The PDK used here is IHP SG13G2 with a modified .lib file: the timing, capacitance and power values were changed, while the .lef, .gds and wire RC files are unchanged. All results below are for the modified .lib, and differ from what the original PDK gives.

`config.mk`:
```
export PLATFORM = ihp-sg13g2
export DESIGN_NAME = mem_arbiter
export DESIGN_NICKNAME = d
export VERILOG_FILES = /design/src/rtl/mem_arbiter.sv
export SDC_FILE = /design/constraint.sdc
export NUM_CORES = 1
export LEC_CHECK = 0
export BUFFER_PORTS_ARGS = -buffer_cell sg13g2_buf_2
export CORE_MARGIN = 24
export CORE_UTILIZATION = 39
export CTS_BUF_LIST = sg13g2_buf_8 sg13g2_buf_16
export DETAILED_ROUTE_END_ITERATION = 7
export LIB_FILES = /design/modified/sg13g2_stdcell_typ_1p20V_25C.lib
export PLACE_DENSITY_LB_ADDON = 0.08
export SYNTH_ARGS = -nofsm -noshare
export SYNTH_HDL_FRONTEND = slang
export SYNTH_SLANG_ARGS = --single-unit
```
`constraint.sdc`:
```
create_clock -name clk -period 4.4 [get_ports clk]
set_input_delay 0 -clock clk [delete_from_list [all_inputs] [get_ports clk]]
set_output_delay 0 -clock clk [all_outputs]
set_load 0.005 [all_outputs]
```
`src/rtl/mem_arbiter.sv`:
```
// mem_arbiter: shares one single-port memory between the instruction-fetch
// port (read only) and the data load/store port. One transaction at a time:
// IDLE -> ISSUE -> WAIT -> DONE -> IDLE, round-robin on simultaneous requests.
module mem_arbiter #(
  parameter int ADDR_W  = 32,
  parameter int DATA_W  = 32,
  parameter int MEM_LAT = 1   // cycles from the MemRd edge to valid data, 1..15
) (
  input  logic              clk,
  input  logic              reset,
  // instruction-fetch port
  input  logic              if_req,
  input  logic [ADDR_W-1:0] if_addr,
  output logic [DATA_W-1:0] if_rdata,
  output logic              if_ack,
  // data port
  input  logic              dm_req,
  input  logic              dm_we,
  input  logic [ADDR_W-1:0] dm_addr,
  input  logic [DATA_W-1:0] dm_wdata,
  output logic [DATA_W-1:0] dm_rdata,
  output logic              dm_ack,
  // memory side
  output logic [ADDR_W-1:0] mem_address,
  output logic [DATA_W-1:0] mem_data_in,
  output logic              MemRd,
  output logic              MemWr,
  output logic              MemEnable,
  input  logic [DATA_W-1:0] mem_data_out,
  output logic              busy
);

  localparam logic [1:0] IDLE  = 2'd0;
  localparam logic [1:0] ISSUE = 2'd1;
  localparam logic [1:0] WAIT  = 2'd2;
  localparam logic [1:0] DONE  = 2'd3;

  localparam logic PORT_IF = 1'b0;
  localparam logic PORT_DM = 1'b1;

  // WAIT lasts MEM_LAT cycles; the counter is loaded in ISSUE and the data
  // is captured when it reaches zero.
  localparam logic [3:0] CNT_INIT = 4'(MEM_LAT - 1);

  logic [1:0]        state_reg;
  logic              last_grant_reg;
  logic              winner_reg;
  logic              we_reg;
  logic [ADDR_W-1:0] addr_reg;
  logic [DATA_W-1:0] wdata_reg;
  logic [3:0]        cnt_reg;
  logic [DATA_W-1:0] if_rdata_reg;
  logic [DATA_W-1:0] dm_rdata_reg;

  logic              grant_dm;

  // Arbitration: a lone requester wins; on a tie the port that was not
  // granted last time wins (last_grant resets to IF, so DM takes the first tie).
  always_comb begin
    grant_dm = dm_req & (~if_req | (last_grant_reg == PORT_IF));
  end

  // Transaction sequencer: latches the winner's request at grant and walks
  // it through issue, latency wait and acknowledge.
  always_ff @(posedge clk) begin
    if (reset) begin
      state_reg      <= IDLE;
      last_grant_reg <= PORT_IF;
      winner_reg     <= PORT_IF;
      we_reg         <= 1'b0;
      addr_reg       <= '0;
      wdata_reg      <= '0;
      cnt_reg        <= '0;
      if_rdata_reg   <= '0;
      dm_rdata_reg   <= '0;
    end else begin
      case (state_reg)
        IDLE: begin
          if (if_req | dm_req) begin
            winner_reg <= grant_dm ? PORT_DM : PORT_IF;
            we_reg     <= grant_dm & dm_we;
            addr_reg   <= grant_dm ? dm_addr : if_addr;
            wdata_reg  <= grant_dm ? dm_wdata : '0;
            state_reg  <= ISSUE;
          end
        end
        ISSUE: begin
          cnt_reg   <= CNT_INIT;
          state_reg <= WAIT;
        end
        WAIT: begin
          if (cnt_reg == 4'd0) begin
            // Only reads update the winner's data register; writes leave
            // both read-data registers untouched.
            if (!we_reg) begin
              if (winner_reg == PORT_DM) begin
                dm_rdata_reg <= mem_data_out;
              end else begin
                if_rdata_reg <= mem_data_out;
              end
            end
            state_reg <= DONE;
          end else begin
            cnt_reg <= cnt_reg - 4'd1;
          end
        end
        default: begin  // DONE
          last_grant_reg <= winner_reg;
          state_reg      <= IDLE;
        end
      endcase
    end
  end

  // Memory strobes are decoded from the state so read and write can only be
  // asserted in ISSUE and never together; enable covers the whole access.
  always_comb begin
    MemEnable   = (state_reg == ISSUE) || (state_reg == WAIT);
    MemRd       = (state_reg == ISSUE) && !we_reg;
    MemWr       = (state_reg == ISSUE) && we_reg;
    mem_address = addr_reg;
    mem_data_in = wdata_reg;
    if_ack      = (state_reg == DONE) && (winner_reg == PORT_IF);
    dm_ack      = (state_reg == DONE) && (winner_reg == PORT_DM);
    busy        = (state_reg != IDLE);
    if_rdata    = if_rdata_reg;
    dm_rdata    = dm_rdata_reg;
  end

endmodule
```
`ihp-sg13g2_excerpts/config.mk`:
```
# Some lines of ihp-sg13g2/config.mk
# A value set with ?= is a default, which the design's own settings replace.
export DONT_USE_CELLS += \
sg13g2_lgcp_1 \
sg13g2_sighold \
sg13g2_slgcp_1 \
sg13g2_dfrbp_2
export IO_PLACER_V ?= Metal2
export IO_PLACER_H ?= Metal3
export CORE_MARGIN ?= 17.5
export PLACE_DENSITY ?= 0.65
export MIN_ROUTING_LAYER    ?= Metal2
export MAX_ROUTING_LAYER    ?= Metal5
```
`ihp-sg13g2_excerpts/tech.lef`:
```
# Some lines of ihp-sg13g2/lef/sg13g2_tech.lef
LAYER Metal1
  TYPE ROUTING ;
  DIRECTION HORIZONTAL ;
  PITCH 0.42 ;
  WIDTH 0.16 ;
END Metal1
LAYER Metal2
  TYPE ROUTING ;
  DIRECTION VERTICAL ;
  PITCH 0.48 ;
  WIDTH 0.20 ;
END Metal2
LAYER Metal3
  TYPE ROUTING ;
  DIRECTION HORIZONTAL ;
  PITCH 0.42 ;
  WIDTH 0.20 ;
END Metal3
LAYER Metal4
  TYPE ROUTING ;
  DIRECTION VERTICAL ;
  PITCH 0.48 ;
  WIDTH 0.20 ;
END Metal4
LAYER Metal5
  TYPE ROUTING ;
  DIRECTION HORIZONTAL ;
  PITCH 0.42 ;
  WIDTH 0.20 ;
END Metal5
# Some lines of ihp-sg13g2/lef/sg13g2_stdcell.lef
SITE CoreSite
  CLASS CORE ;
  SIZE 0.48 BY 3.78 ;
END CoreSite
```
`ihp-sg13g2_excerpts/setRC.tcl`:
```
# Some lines of ihp-sg13g2/setRC.tcl
# kohm/um and pF/um, for estimates until the routed wires are extracted.
set_layer_rc -layer Metal2 -resistance 2.53519E-03 -capacitance 1.69121E-04
set_layer_rc -layer Metal3 -resistance 1.54329E-03 -capacitance 1.82832E-04
set_layer_rc -layer Metal4 -resistance 6.31424E-04 -capacitance 1.66454E-04
set_layer_rc -layer Metal5 -resistance 6.84051E-04 -capacitance 8.57431E-05
set_wire_rc -signal -resistance 2.07259E-03 -capacitance 1.73072E-04
set_wire_rc -clock -resistance 2.48603E-03 -capacitance 1.44812E-04
```
`ihp-sg13g2_excerpts/modified/cells.lib`:
```
/* Modified .lib (not the original IHP SG13G2 values) */
/* An excerpt, not the whole library; the values are the modified ones that the flow read. It holds,
   for a selection of cell families, the type with the most instances after synthesis (run 1). Some
   cells of the worst setup path after synthesis (run 1) are included. Some of that path's arcs have
   their delay table, with only the index points near the path's slews and loads. Where several
   tables fit an arc's edges, the slowest sets its delay; tables that set no delay on this path are
   left out. The other tables are samples, cut to their first index points. Everything else is left
   out. */
/* /design/modified/sg13g2_stdcell_typ_1p20V_25C.lib (modified) */
library (sg13g2_stdcell_typ_1p20V_25C) {
  delay_model : table_lookup;
  capacitive_load_unit (1,pf);
  leakage_power_unit : "1pW";
  time_unit : "1ns";
  voltage_unit : "1V";
  nom_voltage : 1.2;
  power_lut_template (POWER_7x7ds1) {
    variable_1 : input_transition_time;
    variable_2 : total_output_net_capacitance;
  }
  lu_table_template (TIMING_DELAY_7x7ds1) {
    variable_1 : input_net_transition;
    variable_2 : total_output_net_capacitance;
  }
  power_lut_template (passive_POWER_7x1ds1) {
    variable_1 : input_transition_time;
  }
  cell (sg13g2_a221oi_1) {
    area : 14.5152;
    cell_leakage_power : 132.599;
    pin (Y) {
      direction : "output";
      function : "!((A1*A2)+(B1*B2)+C1)";
      timing () {
        related_pin : "A1";
        timing_sense : negative_unate;
        timing_type : combinational;
        cell_rise (TIMING_DELAY_7x7ds1) {
          index_1 ("0.0186, 0.0966, 0.174");
          index_2 ("0.001, 0.0234, 0.039");
          values ( \
            "0.148438, 0.427216, 0.61844", \
            "0.18784, 0.469542, 0.661241", \
            "0.215187, 0.501447, 0.693553" \
          );
        }
      }
      internal_power () {
        related_pin : "C1";
        rise_power (POWER_7x7ds1) {
          index_1 ("0.0186, 0.0966");
          index_2 ("0.001, 0.0234");
          values ( \
            "0.00747432, 0.00810099", \
            "0.00718695, 0.00762169" \
          );
        }
      }
    }
    pin (A1) {
      direction : "input";
      capacitance : 0.00281822;
      rise_capacitance : 0.00279419;
      fall_capacitance : 0.00284226;
    }
    pin (A2) {
      direction : "input";
      capacitance : 0.00285235;
      rise_capacitance : 0.00289822;
      fall_capacitance : 0.00280648;
    }
    pin (B1) {
      direction : "input";
      capacitance : 0.0027783;
      rise_capacitance : 0.0027704;
      fall_capacitance : 0.00278621;
    }
    pin (B2) {
      direction : "input";
      capacitance : 0.00286956;
      rise_capacitance : 0.00293099;
      fall_capacitance : 0.00280814;
    }
    pin (C1) {
      direction : "input";
      capacitance : 0.0027131;
      rise_capacitance : 0.0027867;
      fall_capacitance : 0.00263951;
    }
  }
  cell (sg13g2_and2_1) {
    area : 9.072;
    cell_leakage_power : 92.1987;
    pin (X) {
      direction : "output";
      function : "(A*B)";
      timing () {
        related_pin : "A";
        timing_sense : positive_unate;
        timing_type : combinational;
        cell_rise (TIMING_DELAY_7x7ds1) {
          index_1 ("0.0186, 0.0966");
          index_2 ("0.001, 0.0234, 0.039");
          values ( \
            "0.0702754, 0.143187, 0.189512", \
            "0.104396, 0.17834, 0.224584" \
          );
        }
      }
    }
    pin (A) {
      direction : "input";
      capacitance : 0.00226288;
      rise_capacitance : 0.00226449;
      fall_capacitance : 0.00226126;
    }
    pin (B) {
      direction : "input";
      capacitance : 0.00225715;
      rise_capacitance : 0.00230465;
      fall_capacitance : 0.00220964;
    }
  }
  cell (sg13g2_buf_1) {
    area : 7.2576;
    cell_leakage_power : 58.468;
    pin (X) {
      direction : "output";
      function : "A";
    }
    pin (A) {
      direction : "input";
      capacitance : 0.00196915;
      rise_capacitance : 0.00199468;
      fall_capacitance : 0.00194362;
    }
  }
  cell (sg13g2_buf_4) {
    area : 14.5152;
    pin (X) {
      direction : "output";
      function : "A";
      timing () {
        related_pin : "A";
        timing_sense : positive_unate;
        timing_type : combinational;
        cell_fall (TIMING_DELAY_7x7ds1) {
          index_1 ("0.0966, 0.174");
          index_2 ("0.001, 0.0936");
          values ( \
            "0.179721, 0.297099", \
            "0.224145, 0.345278" \
          );
        }
      }
    }
    pin (A) {
      direction : "input";
      capacitance : 0.00322087;
      rise_capacitance : 0.0033575;
      fall_capacitance : 0.00308425;
    }
  }
  cell (sg13g2_buf_8) {
    area : 23.5872;
    pin (X) {
      direction : "output";
      function : "A";
      timing () {
        related_pin : "A";
        timing_sense : positive_unate;
        timing_type : combinational;
        cell_fall (TIMING_DELAY_7x7ds1) {
          index_1 ("0.0186, 0.0966, 0.174");
          index_2 ("0.001, 0.1872, 0.312");
          values ( \
            "0.113473, 0.231451, 0.295744", \
            "0.180356, 0.300512, 0.364912", \
            "0.224887, 0.348937, 0.413365" \
          );
        }
      }
    }
    pin (A) {
      direction : "input";
      capacitance : 0.00745223;
      rise_capacitance : 0.0075767;
      fall_capacitance : 0.00732777;
    }
  }
  cell (sg13g2_dfrbpq_1) {
    area : 48.9888;
    cell_leakage_power : 423.728;
    pin (Q) {
      direction : "output";
      function : "IQ";
      timing () {
        related_pin : "CLK";
        timing_sense : non_unate;
        timing_type : rising_edge;
        cell_fall (TIMING_DELAY_7x7ds1) {
          index_1 ("0.0186, 0.0966");
          index_2 ("0.001, 0.0234");
          values ( \
            "0.237599, 0.322042", \
            "0.295517, 0.380154" \
          );
        }
      }
    }
    pin (CLK) {
      direction : "input";
      capacitance : 0.00276968;
      rise_capacitance : 0.00296935;
      fall_capacitance : 0.00253673;
      internal_power () {
        rise_power (passive_POWER_7x1ds1) {
          index_1 ("0.0186, 0.0966");
          values ( \
            "0.0209889, 0.0202549" \
          );
        }
      }
    }
    pin (D) {
      direction : "input";
      capacitance : 0.00141962;
      rise_capacitance : 0.00140953;
      fall_capacitance : 0.00142972;
    }
    pin (RESET_B) {
      direction : "input";
      capacitance : 0.00508666;
      rise_capacitance : 0.00509659;
      fall_capacitance : 0.00507838;
    }
    ff (IQ,IQN) {
      clear : "RESET_B'";
      clocked_on : "CLK";
      next_state : "D";
    }
  }
  cell (sg13g2_inv_1) {
    area : 5.4432;
    cell_leakage_power : 58.593;
    pin (Y) {
      direction : "output";
      function : "!(A)";
      timing () {
        related_pin : "A";
        timing_sense : negative_unate;
        timing_type : combinational;
        cell_rise (TIMING_DELAY_7x7ds1) {
          index_1 ("0.0186, 0.0966");
          index_2 ("0.001, 0.0234");
          values ( \
            "0.0240607, 0.0993294", \
            "0.0466051, 0.149033" \
          );
        }
      }
    }
    pin (A) {
      direction : "input";
      capacitance : 0.00229396;
      rise_capacitance : 0.00233536;
      fall_capacitance : 0.00225257;
    }
  }
  cell (sg13g2_mux2_1) {
    area : 18.144;
    cell_leakage_power : 184.754;
    pin (X) {
      direction : "output";
      function : "(!S*A0)+(S*A1)";
      timing () {
        related_pin : "S";
        timing_sense : negative_unate;
        timing_type : combinational;
        when : "(A0 * !A1)";
        cell_rise (TIMING_DELAY_7x7ds1) {
          index_1 ("0.0186, 0.0966");
          index_2 ("0.001, 0.0234");
          values ( \
            "0.161787, 0.258726", \
            "0.208408, 0.305493" \
          );
        }
      }
      internal_power () {
        related_pin : "S";
        rise_power (POWER_7x7ds1) {
          index_1 ("0.0186, 0.0966");
          index_2 ("0.001, 0.0234");
          values ( \
            "0.0139782, 0.0145643", \
            "0.0138376, 0.014394" \
          );
        }
      }
    }
    pin (A0) {
      direction : "input";
      capacitance : 0.00214102;
      rise_capacitance : 0.00217372;
      fall_capacitance : 0.00210832;
    }
    pin (A1) {
      direction : "input";
      capacitance : 0.00222115;
      rise_capacitance : 0.00225371;
      fall_capacitance : 0.00218859;
    }
    pin (S) {
      direction : "input";
      capacitance : 0.00388874;
      rise_capacitance : 0.00392437;
      fall_capacitance : 0.0038531;
    }
  }
  cell (sg13g2_nand4_1) {
    area : 10.8864;
    cell_leakage_power : 96.1504;
    pin (Y) {
      direction : "output";
      function : "!(A*B*C*D)";
      timing () {
        related_pin : "D";
        timing_sense : negative_unate;
        timing_type : combinational;
        cell_fall (TIMING_DELAY_7x7ds1) {
          index_1 ("0.174, 0.3294, 0.6408");
          index_2 ("0.001, 0.0234, 0.039");
          values ( \
            "0.241615, 0.598663, 0.834448", \
            "0.291256, 0.676169, 0.917883", \
            "0.358381, 0.80674, 1.06502" \
          );
        }
      }
    }
    pin (A) {
      direction : "input";
      capacitance : 0.00209585;
      rise_capacitance : 0.0021188;
      fall_capacitance : 0.00207289;
    }
    pin (B) {
      direction : "input";
      capacitance : 0.00219755;
      rise_capacitance : 0.0022681;
      fall_capacitance : 0.00212699;
    }
    pin (C) {
      direction : "input";
      capacitance : 0.00221122;
      rise_capacitance : 0.00229105;
      fall_capacitance : 0.0021314;
    }
    pin (D) {
      direction : "input";
      capacitance : 0.00218952;
      rise_capacitance : 0.00227853;
      fall_capacitance : 0.00210052;
    }
  }
  cell (sg13g2_nor2b_1) {
    area : 9.072;
    cell_leakage_power : 102.904;
    pin (Y) {
      direction : "output";
      function : "!(A+!B_N)";
    }
    pin (A) {
      direction : "input";
      capacitance : 0.00271884;
      rise_capacitance : 0.00278756;
      fall_capacitance : 0.00265011;
    }
    pin (B_N) {
      direction : "input";
      capacitance : 0.00210731;
      rise_capacitance : 0.0021354;
      fall_capacitance : 0.00207924;
    }
  }
  cell (sg13g2_nor4_2) {
    area : 21.7728;
    pin (Y) {
      direction : "output";
      function : "!(A+B+C+D)";
      timing () {
        related_pin : "B";
        timing_sense : negative_unate;
        timing_type : combinational;
        cell_rise (TIMING_DELAY_7x7ds1) {
          index_1 ("0.0186, 0.0966");
          index_2 ("0.001, 0.0468");
          values ( \
            "0.156411, 0.560377", \
            "0.193705, 0.599625" \
          );
        }
      }
    }
    pin (A) {
      direction : "input";
      capacitance : 0.00535576;
      rise_capacitance : 0.00529389;
      fall_capacitance : 0.00541762;
    }
    pin (B) {
      direction : "input";
      capacitance : 0.00531696;
      rise_capacitance : 0.00530082;
      fall_capacitance : 0.00533309;
    }
    pin (C) {
      direction : "input";
      capacitance : 0.00527502;
      rise_capacitance : 0.00530114;
      fall_capacitance : 0.00524889;
    }
    pin (D) {
      direction : "input";
      capacitance : 0.00514659;
      rise_capacitance : 0.00531837;
      fall_capacitance : 0.00497481;
    }
  }
  cell (sg13g2_o21ai_1) {
    area : 9.072;
    cell_leakage_power : 120.308;
    pin (Y) {
      direction : "output";
      function : "!((A1+A2)*B1)";
      timing () {
        related_pin : "A1";
        timing_sense : negative_unate;
        timing_type : combinational;
        cell_rise (TIMING_DELAY_7x7ds1) {
          index_1 ("0.0186, 0.0966, 0.174");
          index_2 ("0.001, 0.0234");
          values ( \
            "0.0755309, 0.252699", \
            "0.107744, 0.289316", \
            "0.128689, 0.320654" \
          );
        }
      }
    }
    pin (A1) {
      direction : "input";
      capacitance : 0.00316926;
      rise_capacitance : 0.00325633;
      fall_capacitance : 0.00308218;
    }
    pin (A2) {
      direction : "input";
      capacitance : 0.00314016;
      rise_capacitance : 0.00331589;
      fall_capacitance : 0.00296444;
    }
    pin (B1) {
      direction : "input";
      capacitance : 0.00301705;
      rise_capacitance : 0.00310164;
      fall_capacitance : 0.00293246;
    }
  }
  cell (sg13g2_or3_1) {
    area : 12.7008;
    cell_leakage_power : 98.7576;
    pin (X) {
      direction : "output";
      function : "(A+B+C)";
      timing () {
        related_pin : "A";
        timing_sense : positive_unate;
        timing_type : combinational;
        cell_rise (TIMING_DELAY_7x7ds1) {
          index_1 ("0.0186, 0.0966");
          index_2 ("0.001, 0.0234, 0.039");
          values ( \
            "0.0697209, 0.142773, 0.18998", \
            "0.113877, 0.187355, 0.234519" \
          );
        }
      }
    }
    pin (A) {
      direction : "input";
      capacitance : 0.00217915;
      rise_capacitance : 0.00218804;
      fall_capacitance : 0.00217027;
    }
    pin (B) {
      direction : "input";
      capacitance : 0.00212321;
      rise_capacitance : 0.00215408;
      fall_capacitance : 0.00209234;
    }
    pin (C) {
      direction : "input";
      capacitance : 0.00201859;
      rise_capacitance : 0.00209949;
      fall_capacitance : 0.0019377;
    }
  }
  cell (sg13g2_tiehi) {
    area : 7.2576;
    cell_leakage_power : 66.1954;
    pin (L_HI) {
      direction : "output";
      function : "1";
    }
  }
}
```
The following results are with the modified .lib, not the original.
Word level (Yosys, flattened, before mapping):

Index checks and enable logic that the tools add are counted.
W data, S select, Z words.

* register bits: 137
* bits in latches: 0
* RAM bits: 0
* bits in read-only memories: 0
* input port bits: 133
* output and inout port bits: 134
* logic and storage cells: 48
* memories: 0

* add/subtract/negate cells: 1
* $mul: 0
* div/mod/pow operators: 0
* magnitude comparators: 0
* equality and inequality tests: 6
* shift-type cells: 0
* mux-type cells: 8
* bitwise operators: 8
* reductions and logical operators: 16

Operators with widths (count)
* $mux W32: 2
* $pmux W4 S2: 1
* $reduce_and A4 Y1: 2
* $ne A2 B2 Y1 const B: 3
* $pmux W2 S3: 1
* $reduce_and A2 Y1: 3
* $eq A2 B2 Y1 const B: 2
* $logic_and A1 B1 Y1: 4
* $logic_not A4 Y1: 1
* $mux W2: 2
* $mux W4: 1
* $not A1 Y1: 4
* $reduce_bool A2 Y1: 2
* $sub A4 B1 Y4 const B: 1
* $reduce_or A3 Y1: 1
* $and A1 B1 Y1: 2
* $eq A2 B1 Y1 const B: 1
* $logic_not A2 Y1: 1
* $or A1 B1 Y1: 2
* $logic_not A1 Y1: 1
* $logic_or A1 B1 Y1: 1
* $mux W1: 1

Depth between registers and ports, before layout:

Gate-level depths: netlist (run 1).

* word-level depth: 4
* depth in mapped cells: 7
* depth with buffers taken out: 4

Worst setup path after synthesis (run 1):

Ideal clock, no wire load.

* kind: reg2reg
* start: register cnt_reg[0]
* end: register dm_rdata_reg[10] (netlist: dm_rdata[10])
* arrival time: 1.490 ns
* path slack: 2.721 ns
* stages on the path, launching flop included: 6
* path buffers: 2
* clock period less this slack: 1.679 ns
* path through: dfrbpq_1 nor4_2 nand4_1 buf_4 buf_8 mux2_1

* longest elaborated chain between the ends: 2

RTL lines
* start, declared: RTL line 51 `logic [3:0] cnt_reg;`
* start signal, assigned: RTL line 104 `cnt_reg <= cnt_reg - 4'd1;`
* $logic_not A4 Y1: RTL line 92 `if (cnt_reg == 4'd0) begin`
* $reduce_and A4 Y1 (no source line)
* end signal, assigned: RTL line 97 `dm_rdata_reg <= mem_data_out;`
* end, declared: RTL line 53 `logic [DATA_W-1:0] dm_rdata_reg;`

No other way between the ends.
A chain may end at the register's enable or synchronous reset.

Worst setup path after layout (run 1):

* start: input dm_req
* end: register addr_reg[21] (netlist: mem_address[21])

* longest elaborated chain between the ends: 2

RTL lines
* start, declared: RTL line 17 `input logic dm_req,`
* $and A1 B1 Y1 or $or A1 B1 Y1 (tied branches): RTL line 60, 79
* $mux W32 or $reduce_and A2 Y1 (tied branches)
* end signal, assigned: RTL line 82 `addr_reg <= grant_dm ? dm_addr : if_addr;`
* end, declared: RTL line 49 `logic [ADDR_W-1:0] addr_reg;`

Parallel ways exist; a longest one is shown, timed or not.

Cells and area after synthesis (run 1), for the excerpt's cell types:

Cells by type
* dfrbpq_1: count 137, area of all instances 6711.5 sq um
* nor2b_1: count 100, area of all instances 907.2 sq um
* inv_1: count 71, area of all instances 386.5 sq um
* o21ai_1: count 68, area of all instances 616.9 sq um
* mux2_1: count 64, area of all instances 1161.2 sq um
* a221oi_1: count 64, area of all instances 929.0 sq um
* buf_1: count 47, area of all instances 341.1 sq um
* and2_1: count 36, area of all instances 326.6 sq um
* nand4_1: count 35, area of all instances 381.0 sq um
* buf_8: count 3, area of all instances 70.8 sq um
* buf_4: count 2, area of all instances 29.0 sq um
* or3_1: count 2, area of all instances 25.4 sq um
* nor4_2: count 1, area of all instances 21.8 sq um
* tiehi: count 1, area of all instances 7.3 sq um
* other types (15): count 48, area of all instances 442.6 sq um
* all cells: count 679, area of all instances 12357.8 sq um

Worst setup path after synthesis (run 1), arc by arc:

Ideal clock, no wire load.

* kind: reg2reg
* clock arrival at the launching flip-flop: 0.0000 ns

Arc by arc
* dfrbpq_1: pins CLK to Q, edges rise to fall, slew at the input 0.0000 ns, output load 0.0173 pF, cell delay 0.2851 ns, output arrival 0.2851 ns
* nor4_2: pins B to Y, edges fall to rise, slew at the input 0.0941 ns, output load 0.0111 pF, cell delay 0.2819 ns, output arrival 0.5670 ns
* nand4_1: pins D to Y, edges rise to fall, slew at the input 0.2322 ns, output load 0.0031 pF, cell delay 0.2944 ns, output arrival 0.8614 ns
* buf_4: pins A to X, edges fall to fall, slew at the input 0.1634 ns, output load 0.0297 pF, cell delay 0.2554 ns, output arrival 1.1168 ns
* buf_8: pins A to X, edges fall to fall, slew at the input 0.0761 ns, output load 0.0385 pF, cell delay 0.1869 ns, output arrival 1.3037 ns
* mux2_1: pins S to X, edges fall to rise, slew at the input 0.0570 ns, output load 0.0014 pF, cell delay 0.1865 ns, output arrival 1.4902 ns

* arrival time: 1.4902 ns
* data required time: 4.2115 ns
* path slack: 2.7213 ns

The following results are with the modified .lib, not the original.
==> flow_metrics.tcl, run 1 <==
set metrics [dict create \
    tightest_slew_ns 0.983 \
    area_growth_pct 58.7 \
    post-route-min-period_ns 3.49 \
    yosysUniqueCellTypes 29 \
    crit_type "in -> reg" \
    drv_slew 0 \
    grt_start_max_net_pins 17 \
    clock_sinks 137 \
    drc 0 \
    report.final.setup_viol 0 \
    nNetsFinal 1425 \
    critPathLaunchType "primary input" \
    root_buffer "buf_8" \
    arrival_ns 4.00 \
    portBuffers 266 \
    overflow 0 \
    post-route-util_pct 63.5 \
    post-route-period-util_pct 79.4 \
    antenna_cells 0 \
    drv_fanout 1 \
    maxCapViolCount 0 \
    p_switching_uw 625 \
    irDropWorstVdd_mv 3.93 \
    taps 0 \
    pre_cts_slack_ns 1.30 \
    endpoint "mem_address[21]" \
    cts.repair.resized 0 \
    cp-end-kind "flop" \
    p_int_mw 5.40 \
    grt_setup_unrepaired "no" \
    cts_setup_buffers 0 \
    track_usage_pct 8.77 \
    fin_worst_skew_ns 0.0105 \
    r2r_cells 9 \
    core_mm2 0.0309 \
    finalSetupTns_ns 0 \
    synth_cells 679 \
    hold_class "in -> reg" \
    routabilityCongestion 0.583 \
    p_comb_share_pct 8.8 \
    synth.cell_area_mm2 0.0124 \
    post_dp_cell_area_mm2 0.0158 \
    seq_area_frac_synth_pct 54.3 \
    initial_utilization_pct 40.0 \
    worst_hold_slack_ns 0.236 \
    p_sw_share_pct 10.4 \
    drt_iter0_drc 412 \
    final.setup.worst_slack_ns 0.907 \
    routedWlPerCell_um 25.9 \
    design_area_mm2 0.0196 \
    hold_viol_final 0 \
    place_inst 1105 \
    required_ns 4.91 \
    insertion_delay_ns 0.71 \
    max_slew_margin_pct 60.8 \
    tritoncts "done" \
    final_cells 1299 \
    syn-mean-instance-area_um2 18.2 \
    via_per_inst 5.09 \
    num_vias 6617 \
    htree_levels 5 \
    p_seq_share_pct 56.2 \
    yosys_register_bits 137 \
    die-area_mm2 0.0511 \
    worstReg2RegStart "state_reg[0]" \
    die_w_um 226 \
    synthFlopType "dfrbpq_1" \
    yosysWarnings 1 \
    clk_pin_slew_ns 0.05 \
    outcome "complete, but fails checks" \
    cts_buffers 49 \
    drtAntennaViolNets 0 \
    io_pins 267 \
    startpoint "dm_req" \
    r2r-end "mem_address[11]" \
    grt_pass1_vias 7320 \
    die_h_um 226 \
    row_count 46 \
    power_density_mw_per_mm2 307 \
    power.leakage_nw 837 \
    first_pass_iters 4 \
    power_frac_clock_pct 34.9 \
    grt_pass1_wl_um 51200 \
    drive_gt1_share_pct 24.5 \
    p_total_mw 6.03 \
    violations "fanout limit" \
    max_freq_mhz 286 \
    crit_fanout 8 \
    wl_um 33600 \
    hold_buffers 136 \
    rrSetupSlack_ns 1.19 \
    hpwl_um 25700 \
    clockBufferDepth 3 \
    antenna_found_initial 0 \
]
synthesized netlist by cell type, types with 3 or more instances:
| master | instances | share of area [%] |
|---|---|---|
| a21oi_1 | 6 | 0.44 |
| a221oi_1 | 64 | 7.5 |
| and2_1 | 36 | 2.6 |
| buf_1 | 47 | 2.8 |
| buf_2 | 16 | 1.2 |
| buf_8 | 3 | 0.57 |
| dfrbpq_1 | 137 | 54 |
| inv_1 | 71 | 3.1 |
| mux2_1 | 64 | 9.4 |
| nand2_1 | 5 | 0.29 |
| nand2b_1 | 3 | 0.22 |
| nand4_1 | 35 | 3.1 |
| nor2_1 | 6 | 0.35 |
| nor2b_1 | 100 | 7.3 |
| o21ai_1 | 68 | 5.0 |
how the worst min path moves through the flow:
stage | endpoint | slack [ns] | depth (start not counted) | startpoint
final | if_rdata[19] | 0.24 | 4 | reset
after global routing | if_rdata[19] | 0.22 | 4 | reset
after CTS | if_rdata[19] | 0.21 | 4 | reset
after detailed placement | mem_address[11] | 0.30 | 3 | if_addr[11]
after global placement | mem_data_in[14] | 0.30 | 3 | dm_wdata[14]
after floorplan | mem_data_in[0] | 0.17 | 2 | dm_wdata[0]
kinds of logic after synthesis:
group / synth area share [%]
compound gates: 13.1
simple gates: 15.2
mux: 9.40
other cells: 0.0587
flops: 54.3
buf+inv: 7.87
metal layers:
metal,GRT usage [%],up-vias,wire [um]
Metal3,14.3,91,15200
Metal4,0.188,0,512
Metal2,21.3,2947,17900
Metal1,-,3579,-
Metal5,0,-,0
cells in the final DEF (no fill, tap or decap), types with 2 or more instances in the layout:
cell type | netlist | routed
and2_1 | 36 | 36
tiehi | 1 | 137
a22oi_1 | 2 | 2
buf_2 | 16 | 266
nand2b_1 | 3 | 3
a221oi_1 | 64 | 64
inv_1 | 71 | 80
nand3_1 | 2 | 2
dfrbpq_1 | 137 | 137
or3_1 | 2 | 2
o21ai_1 | 68 | 68
buf_1 | 47 | 92
a21oi_1 | 6 | 6
dlygate4sd3_1 | 0 | 136
buf_8 | 3 | 33
nor2b_1 | 100 | 100
nand4_1 | 35 | 35
nor2_1 | 6 | 6
mux2_1 | 64 | 64
nand2_1 | 5 | 5
buf_16 | 0 | 16
area by class of cell:
type / instances / area, um2
fillers: 1597 / 11300
clock inverters: 9 / 49.0
tie cells: 137 / 994
repair buffers: 494 / 5300
flip-flops and latches: 137 / 6710
multi-input cells: 402 / 4670
clock buffers: 49 / 1500
inverters: 71 / 386
power by group through the flow:
stage	clock network (mW)	logic [mW]	registers, mW
after floorplan	0	0.211	3.43
after global placement	0	0.393	3.44
after detailed placement	0	0.391	3.44
after CTS	2.13	0.531	3.39
after global routing	2.19	0.574	3.39
final	2.11	0.533	3.39
critical path: stages:
cell           delay [ns]
dlygate4sd3_1        0.64
buf_2                0.23
buf_1                0.30
inv_1                0.24
buf_1                0.36
buf_1                0.35
o21ai_1              0.14
dlygate4sd3_1        0.74
a221oi_1             0.21
dlygate4sd3_1        0.79
Power figures use the tool's default switching activity.
==> run 2: changes to the inputs <==
==> constraint.sdc (replaced) <==
create_clock -name clk -period 3.47 [get_ports clk]
set_input_delay 0 -clock clk [delete_from_list [all_inputs] [get_ports clk]]
set_output_delay 0 -clock clk [all_outputs]
set_load 0.005 [all_outputs]
The following results are with the modified .lib, not the original.
==> run 2 against run 1 <==
Net effect:
- cell count is essentially flat
- the flow still finishes with violations (fanout limit)
- non-clock buffer count grew 1
- global-route usage is essentially flat
- largest power group unchanged
- critical endpoint is now mem_address[23]
- total power grew 27%
- sequential power grew 27%
- core utilization grew 0.082 points
- critical path depth shrank 4
- setup slack lost 0.40 ns
- critical path type is now reg -> reg
- via count grew 0.70%
- clock-buffer cell count is the same
- wire length grew 0.44%
==> flow_metrics.tcl, run 2 (synthesis results as in run 1) <==
set metrics [dict create \
    outcome "complete, but fails checks" \
    violations "fanout limit" \
    finalSetupTns_ns 0 \
    max_freq_mhz 337 \
    drtAntennaViolNets 0 \
    crit_top_cell "buf_1" \
    crit_path_top_delay_cell "dlygate4sd3_1" \
    worstPathCellList "nor2_2, nand2b_1, buf_1, buf_1, a221oi_1, dlygate4sd3_1" \
    row_count 46 \
    arrival_ns 3.47 \
    root_buffer "buf_8" \
    drv_fanout 1 \
    num_vias 6663 \
    cp.depth 6 \
    clockBufferDepth 3 \
    antenna_found_initial 0 \
    max_slew_margin_pct 83.2 \
    r2r_cells 6 \
    p_comb_share_pct 8.9 \
    grt_setup_unrepaired "no" \
    cts_buffers 49 \
    overflow 0 \
    drc 0 \
    routabilityCongestion 0.580 \
    p_sw_share_pct 10.2 \
    drive_gt1_share_pct 24.5 \
    io_pins 267 \
    p_int_mw 6.85 \
    design_area_mm2 0.0196 \
    maxCapViolCount 0 \
    report.final.setup_viol 0 \
    slowest_delay_ns 0.78 \
    nNetsFinal 1426 \
    fillers 1553 \
    layout_common_cells "buf_2 (266), dlygate4sd3_1 (138), dfrbpq_1 (137), tiehi (137), nor2b_1 (100)" \
    track_usage_pct 8.73 \
    rrSetupSlack_ns 0.51 \
    drt_iter0_drc 477 \
    multi_input_comb_area_mm2 0.00467 \
    portBuffers 266 \
    r2r-end "mem_address[23]" \
    power.leakage_nw 848 \
    crit_family "buffers and inverters" \
    initial_utilization_pct 40.0 \
    p_switching_uw 781 \
    hpwl_um 26000 \
    critPathLaunchType "flop" \
    post-route-min-period_ns 2.96 \
    clk_pin_slew_ns 0.05 \
    post-route-period-util_pct 85.4 \
    power_frac_clock_pct 34.8 \
    post_dp_cell_area_mm2 0.0158 \
    required_ns 3.97 \
    tritoncts "done" \
    endpoint "mem_address[23]" \
    tightest_slew_ns 0.421 \
    irDropWorstVdd_mv 4.70 \
    critPathBufInv 3 \
    area_growth_pct 58.9 \
    taps 0 \
    core_mm2 0.0309 \
    grt_pass1_wl_um 50800 \
    final_common_cell "buf_2" \
    via_per_inst 5.13 \
    cp-end-kind "flop" \
    hold_class "in -> reg" \
    insertion_delay_ns 0.71 \
    worstReg2RegStart "state_reg[1]" \
    final-seq-area_mm2 0.00671 \
    first_pass_iters 4 \
    power_density_mw_per_mm2 389 \
    crit_type "reg -> reg" \
    cts.repair.resized 0 \
    grt_start_max_net_pins 17 \
    place_inst 1104 \
    crit_fanout 8 \
    hp-start "dm_wdata[5]" \
    final_cells 1300 \
    p_total_mw 7.64 \
    startpoint "state_reg[1]" \
    cts_setup_buffers 0 \
    grt_pass1_vias 7187 \
    htree_levels 5 \
    antenna_cells 0 \
    hold_viol_final 0 \
    die-area_mm2 0.0511 \
    fin_worst_skew_ns 0.0133 \
    die_w_um 226 \
    clock_sinks 137 \
    routedWlPerCell_um 26.0 \
    wl_um 33800 \
    p_seq_share_pct 56.3 \
    drv_slew 0 \
    die_h_um 226 \
]
## run 2: cell types whose count changed in the layout (fill, tap and decap cells not counted)
cell,previous run,this run
dlygate4sd3_1,136,138
buf_1,92,91
## run 2: cell type report
cell class                      instances  share of cell area, %
Clock inverter                          9                  0.249
Timing Repair Buffer                  495                   27.1
Clock buffer                           49                   7.66
Inverter                               71                   1.97
Tie cell                              137                   5.06
Sequential cell                       137                   34.2
Multi-Input combinational cell        402                   23.8
## run 2: power by group through the flow
| stage | clock network, mW | logic (mW) | registers, mW |
|---|---|---|---|
| floorplan | 0 | 0.267 | 4.35 |
| global placement | 0 | 0.497 | 4.36 |
| detailed placement | 0 | 0.497 | 4.36 |
| CTS | 2.69 | 0.676 | 4.30 |
| global route | 2.78 | 0.729 | 4.30 |
| finish | 2.66 | 0.678 | 4.30 |
## run 2: timing repair
action	in CTS	in global routing
endpoints found under the hold margin	135	0
hold buffers	138	0
setup endpoints to repair	0	0
## run 2: worst register-to-register path: cells and delay by family (launching register included)
kind            cells  stage delay (ns)
simple gates        2             0.57
buf+inv             3             1.54
compound gates      1             0.30
flops               1             0.36
## run 2: worst min path at each step
stage	depth (start not counted)	slack [ns]	to
floorplan	2	0.17	mem_data_in[0]
global placement	3	0.30	mem_address[0]
detailed placement	3	0.30	mem_address[16]
CTS	4	0.25	mem_data_in[9]
global route	4	0.27	mem_data_in[31]
finish	4	0.30	mem_data_in[5]
## run 2: through the flow
stage                     hold WS [ns]  utilization (%)  worst slack [ns]
after global placement           0.299             51.3              1.11
after floorplan                  0.169                -              1.79
after detailed placement         0.303             51.3              1.04
final                            0.301             63.6             0.505
after CTS                        0.252             63.6             0.558
after global routing             0.269             63.6             0.251
## run 2: metal layers
| metal | vias to the layer above | global-route usage, % | routed length [um] |
|---|---|---|---|
| Metal5 | - | 0 | 0 |
| Metal4 | 0 | 0.146 | 902 |
| Metal2 | 2984 | 21.4 | 17500 |
| Metal3 | 103 | 14.2 | 15300 |
| Metal1 | 3576 | - | - |
==> run 3: changes to the inputs <==
--- a/config.mk
+++ b/config.mk
@@ -5,11 +5,11 @@
 export SDC_FILE = /design/constraint.sdc
 export NUM_CORES = 1
 export LEC_CHECK = 0
-export BUFFER_PORTS_ARGS = -buffer_cell sg13g2_buf_2
 export CORE_MARGIN = 24
 export CORE_UTILIZATION = 39
 export CTS_BUF_LIST = sg13g2_buf_8 sg13g2_buf_16
 export DETAILED_ROUTE_END_ITERATION = 7
+export DONT_BUFFER_PORTS = 1
 export LIB_FILES = /design/modified/sg13g2_stdcell_typ_1p20V_25C.lib
 export PLACE_DENSITY_LB_ADDON = 0.08
 export SYNTH_ARGS = -nofsm -noshare
The following results are with the modified .lib, not the original.
==> run 3 against run 2 <==
Net effect:
- the flow finishes with violations (hold timing, fanout limit)
- clock-buffer cell count unchanged
- setup slack worse by 0.23 ns
- first-iteration DRC count down 18%
- clock skew down 0.0045 ns
- via count down 7.9%
- sequential power about the same
- register-to-register slack worse by 0.23 ns
- final area down 8.4%
- clock power about the same
- die area unchanged
- non-clock buffer count down 230
- combinational power down 22%
- critical path type unchanged
- highest routed layer unchanged
==> flow_metrics.tcl, run 3 (synthesis results as in run 1) <==
set metrics [dict create \
    outcome "complete, but fails checks" \
    violations "hold timing, fanout limit" \
    p_seq_share_pct 57.6 \
    antenna_cells 0 \
    drc 0 \
    portBuffers 0 \
    drv_slew 0 \
    grt_start_max_net_pins 76 \
    hold_depth 3 \
    crit_fanout 7 \
    p_comb_share_pct 7.0 \
    final_common_cell "dlygate4sd3_1" \
    final_cells 1070 \
    post-route-period-util_pct 92.0 \
    grt_pass1_vias 6306 \
    design_area_mm2 0.0180 \
    insertion_delay_ns 0.70 \
    fillers 1622 \
    drive_gt1_share_pct 5.79 \
    core_mm2 0.0309 \
    crit_path_top_delay_cell "dlygate4sd3_1" \
    taps 0 \
    post_dp_cell_area_mm2 0.0132 \
    crit_type "reg -> reg" \
    finalSetupTns_ns 0 \
    final-seq-area_mm2 0.00671 \
    grt_setup_unrepaired "no" \
    htree_levels 5 \
    final.setup.worst_slack_ns 0.277 \
    p_sw_share_pct 10.0 \
    cts_buffers 49 \
    drv_fanout 1 \
    initial_utilization_pct 40.0 \
    routabilityCongestion 0.589 \
    worst_hold_slack_ns -0.0813 \
    tightest_slew_ns 0.451 \
    p_int_mw 6.76 \
    track_usage_pct 8.56 \
    place_inst 809 \
    slowest_delay_ns 0.80 \
    hold_viol_final 2 \
    power_density_mw_per_mm2 418 \
    irDropWorstVdd_mv 4.60 \
    maxCapViolCount 0 \
    arrival_ns 3.69 \
    power.leakage_nw 962 \
    hold_class "in -> reg" \
    worstPathCellList "nand2_1, buf_1, buf_2, nand4_1, dlygate4sd3_1, o21ai_1, dlygate4sd3_1" \
    grt_pass1_wl_um 49200 \
    pre_cts_slack_ns 0.734 \
    required_ns 3.97 \
    tritoncts "done" \
    die_w_um 226 \
    drtAntennaViolNets 0 \
    crit_top_cell "dlygate4sd3_1" \
    post-route-min-period_ns 3.19 \
    area_growth_pct 45.6 \
    nNetsFinal 1196 \
    power_frac_clock_pct 35.4 \
    die_h_um 226 \
    routedWlPerCell_um 31.9 \
    root_buffer "buf_8" \
    num_vias 6138 \
    via_per_inst 5.74 \
    r2r_cells 7 \
    hpwl_um 23900 \
    fin_worst_skew_ns 0.00881 \
    first_pass_iters 4 \
    critPathLaunchType "flop" \
    antenna_found_initial 0 \
    io_pins 267 \
    p_switching_uw 754 \
    layout_common_cells "dlygate4sd3_1 (191), dfrbpq_1 (137), tiehi (137)" \
    wl_um 34200 \
    report.final.setup_viol 0 \
    die-area_mm2 0.0511 \
    overflow 0 \
    row_count 46 \
    multi_input_comb_area_mm2 0.00467 \
    clk_pin_slew_ns 0.05 \
    clock_sinks 137 \
    max_freq_mhz 313 \
    max_slew_margin_pct 82.0 \
    clockBufferDepth 3 \
    drt_iter0_drc 392 \
    cp-end-kind "flop" \
]
## run 3: cell types whose count changed in the layout (fill, tap and decap cells not counted)
cell and change:
buf_2 -257, dlygate4sd3_1 +53, buf_1 -26, nand2b_2 +1
nand2b_1 -1
## run 3: area by class of cell
class                      count  area share, %
sequential                   137           37.3
multi-input combinational    402           26.0
timing repair buffer         265           20.4
clock buffer                  49           8.36
tie                          137           5.53
inverter                      71           2.15
clock inverter                 9          0.272
## run 3: final timing paths
path | start | to | slack, ns
worst max-delay path | last_grant_reg | we_reg | 0.28
worst min-delay path | dm_req | mem_data_in[23] | -0.08
worst max register to register | last_grant_reg | we_reg | 0.28
worst min register to register | cnt_reg[3] | cnt_reg[3] | 0.46
## run 3: layer usage
layer / routed length (um) / share of wire, % / up-vias / track usage, %
Metal4: 1010 / 2.9 / 0 / 0.137
Metal5: 0 / 0 / - / 0
Metal2: 17500 / 51 / 2863 / 20.9
Metal3: 15700 / 46 / 160 / 13.9
Metal1: - / - / 3115 / -
## run 3: power by group through the flow
stage	combinational [mW]	clock (mW)	sequential, mW
after global routing	0.564	2.77	4.33
after global placement	0.284	0	4.39
after floorplan	0.267	0	4.35
after detailed placement	0.291	0	4.39
final	0.528	2.66	4.33
after CTS	0.496	2.69	4.33
## run 3: per-stage QoR
step                      total power, mW  utilization (%)
after global placement               4.68             42.8
after global routing                 7.67             58.3
final                                7.51             58.3
after floorplan                      4.62                -
after CTS                            7.52             57.0
after detailed placement             4.68             42.8
## run 3: timing repair
action | in CTS | in global routing
endpoints found under the setup margin | 0 | 18
setup buffers | 0 | 2
endpoints found under the hold margin | 137 | 34
resized for setup | 0 | 8
hold buffers | 174 | 17
## run 3: critical path, delay by kind of cell (launching register included)
| kind | cells | cell delay [ns] |
|---|---|---|
| compound gates | 1 | 0.06 |
| buf+inv | 4 | 2.19 |
| flops | 1 | 0.29 |
| simple gates | 2 | 0.44 |
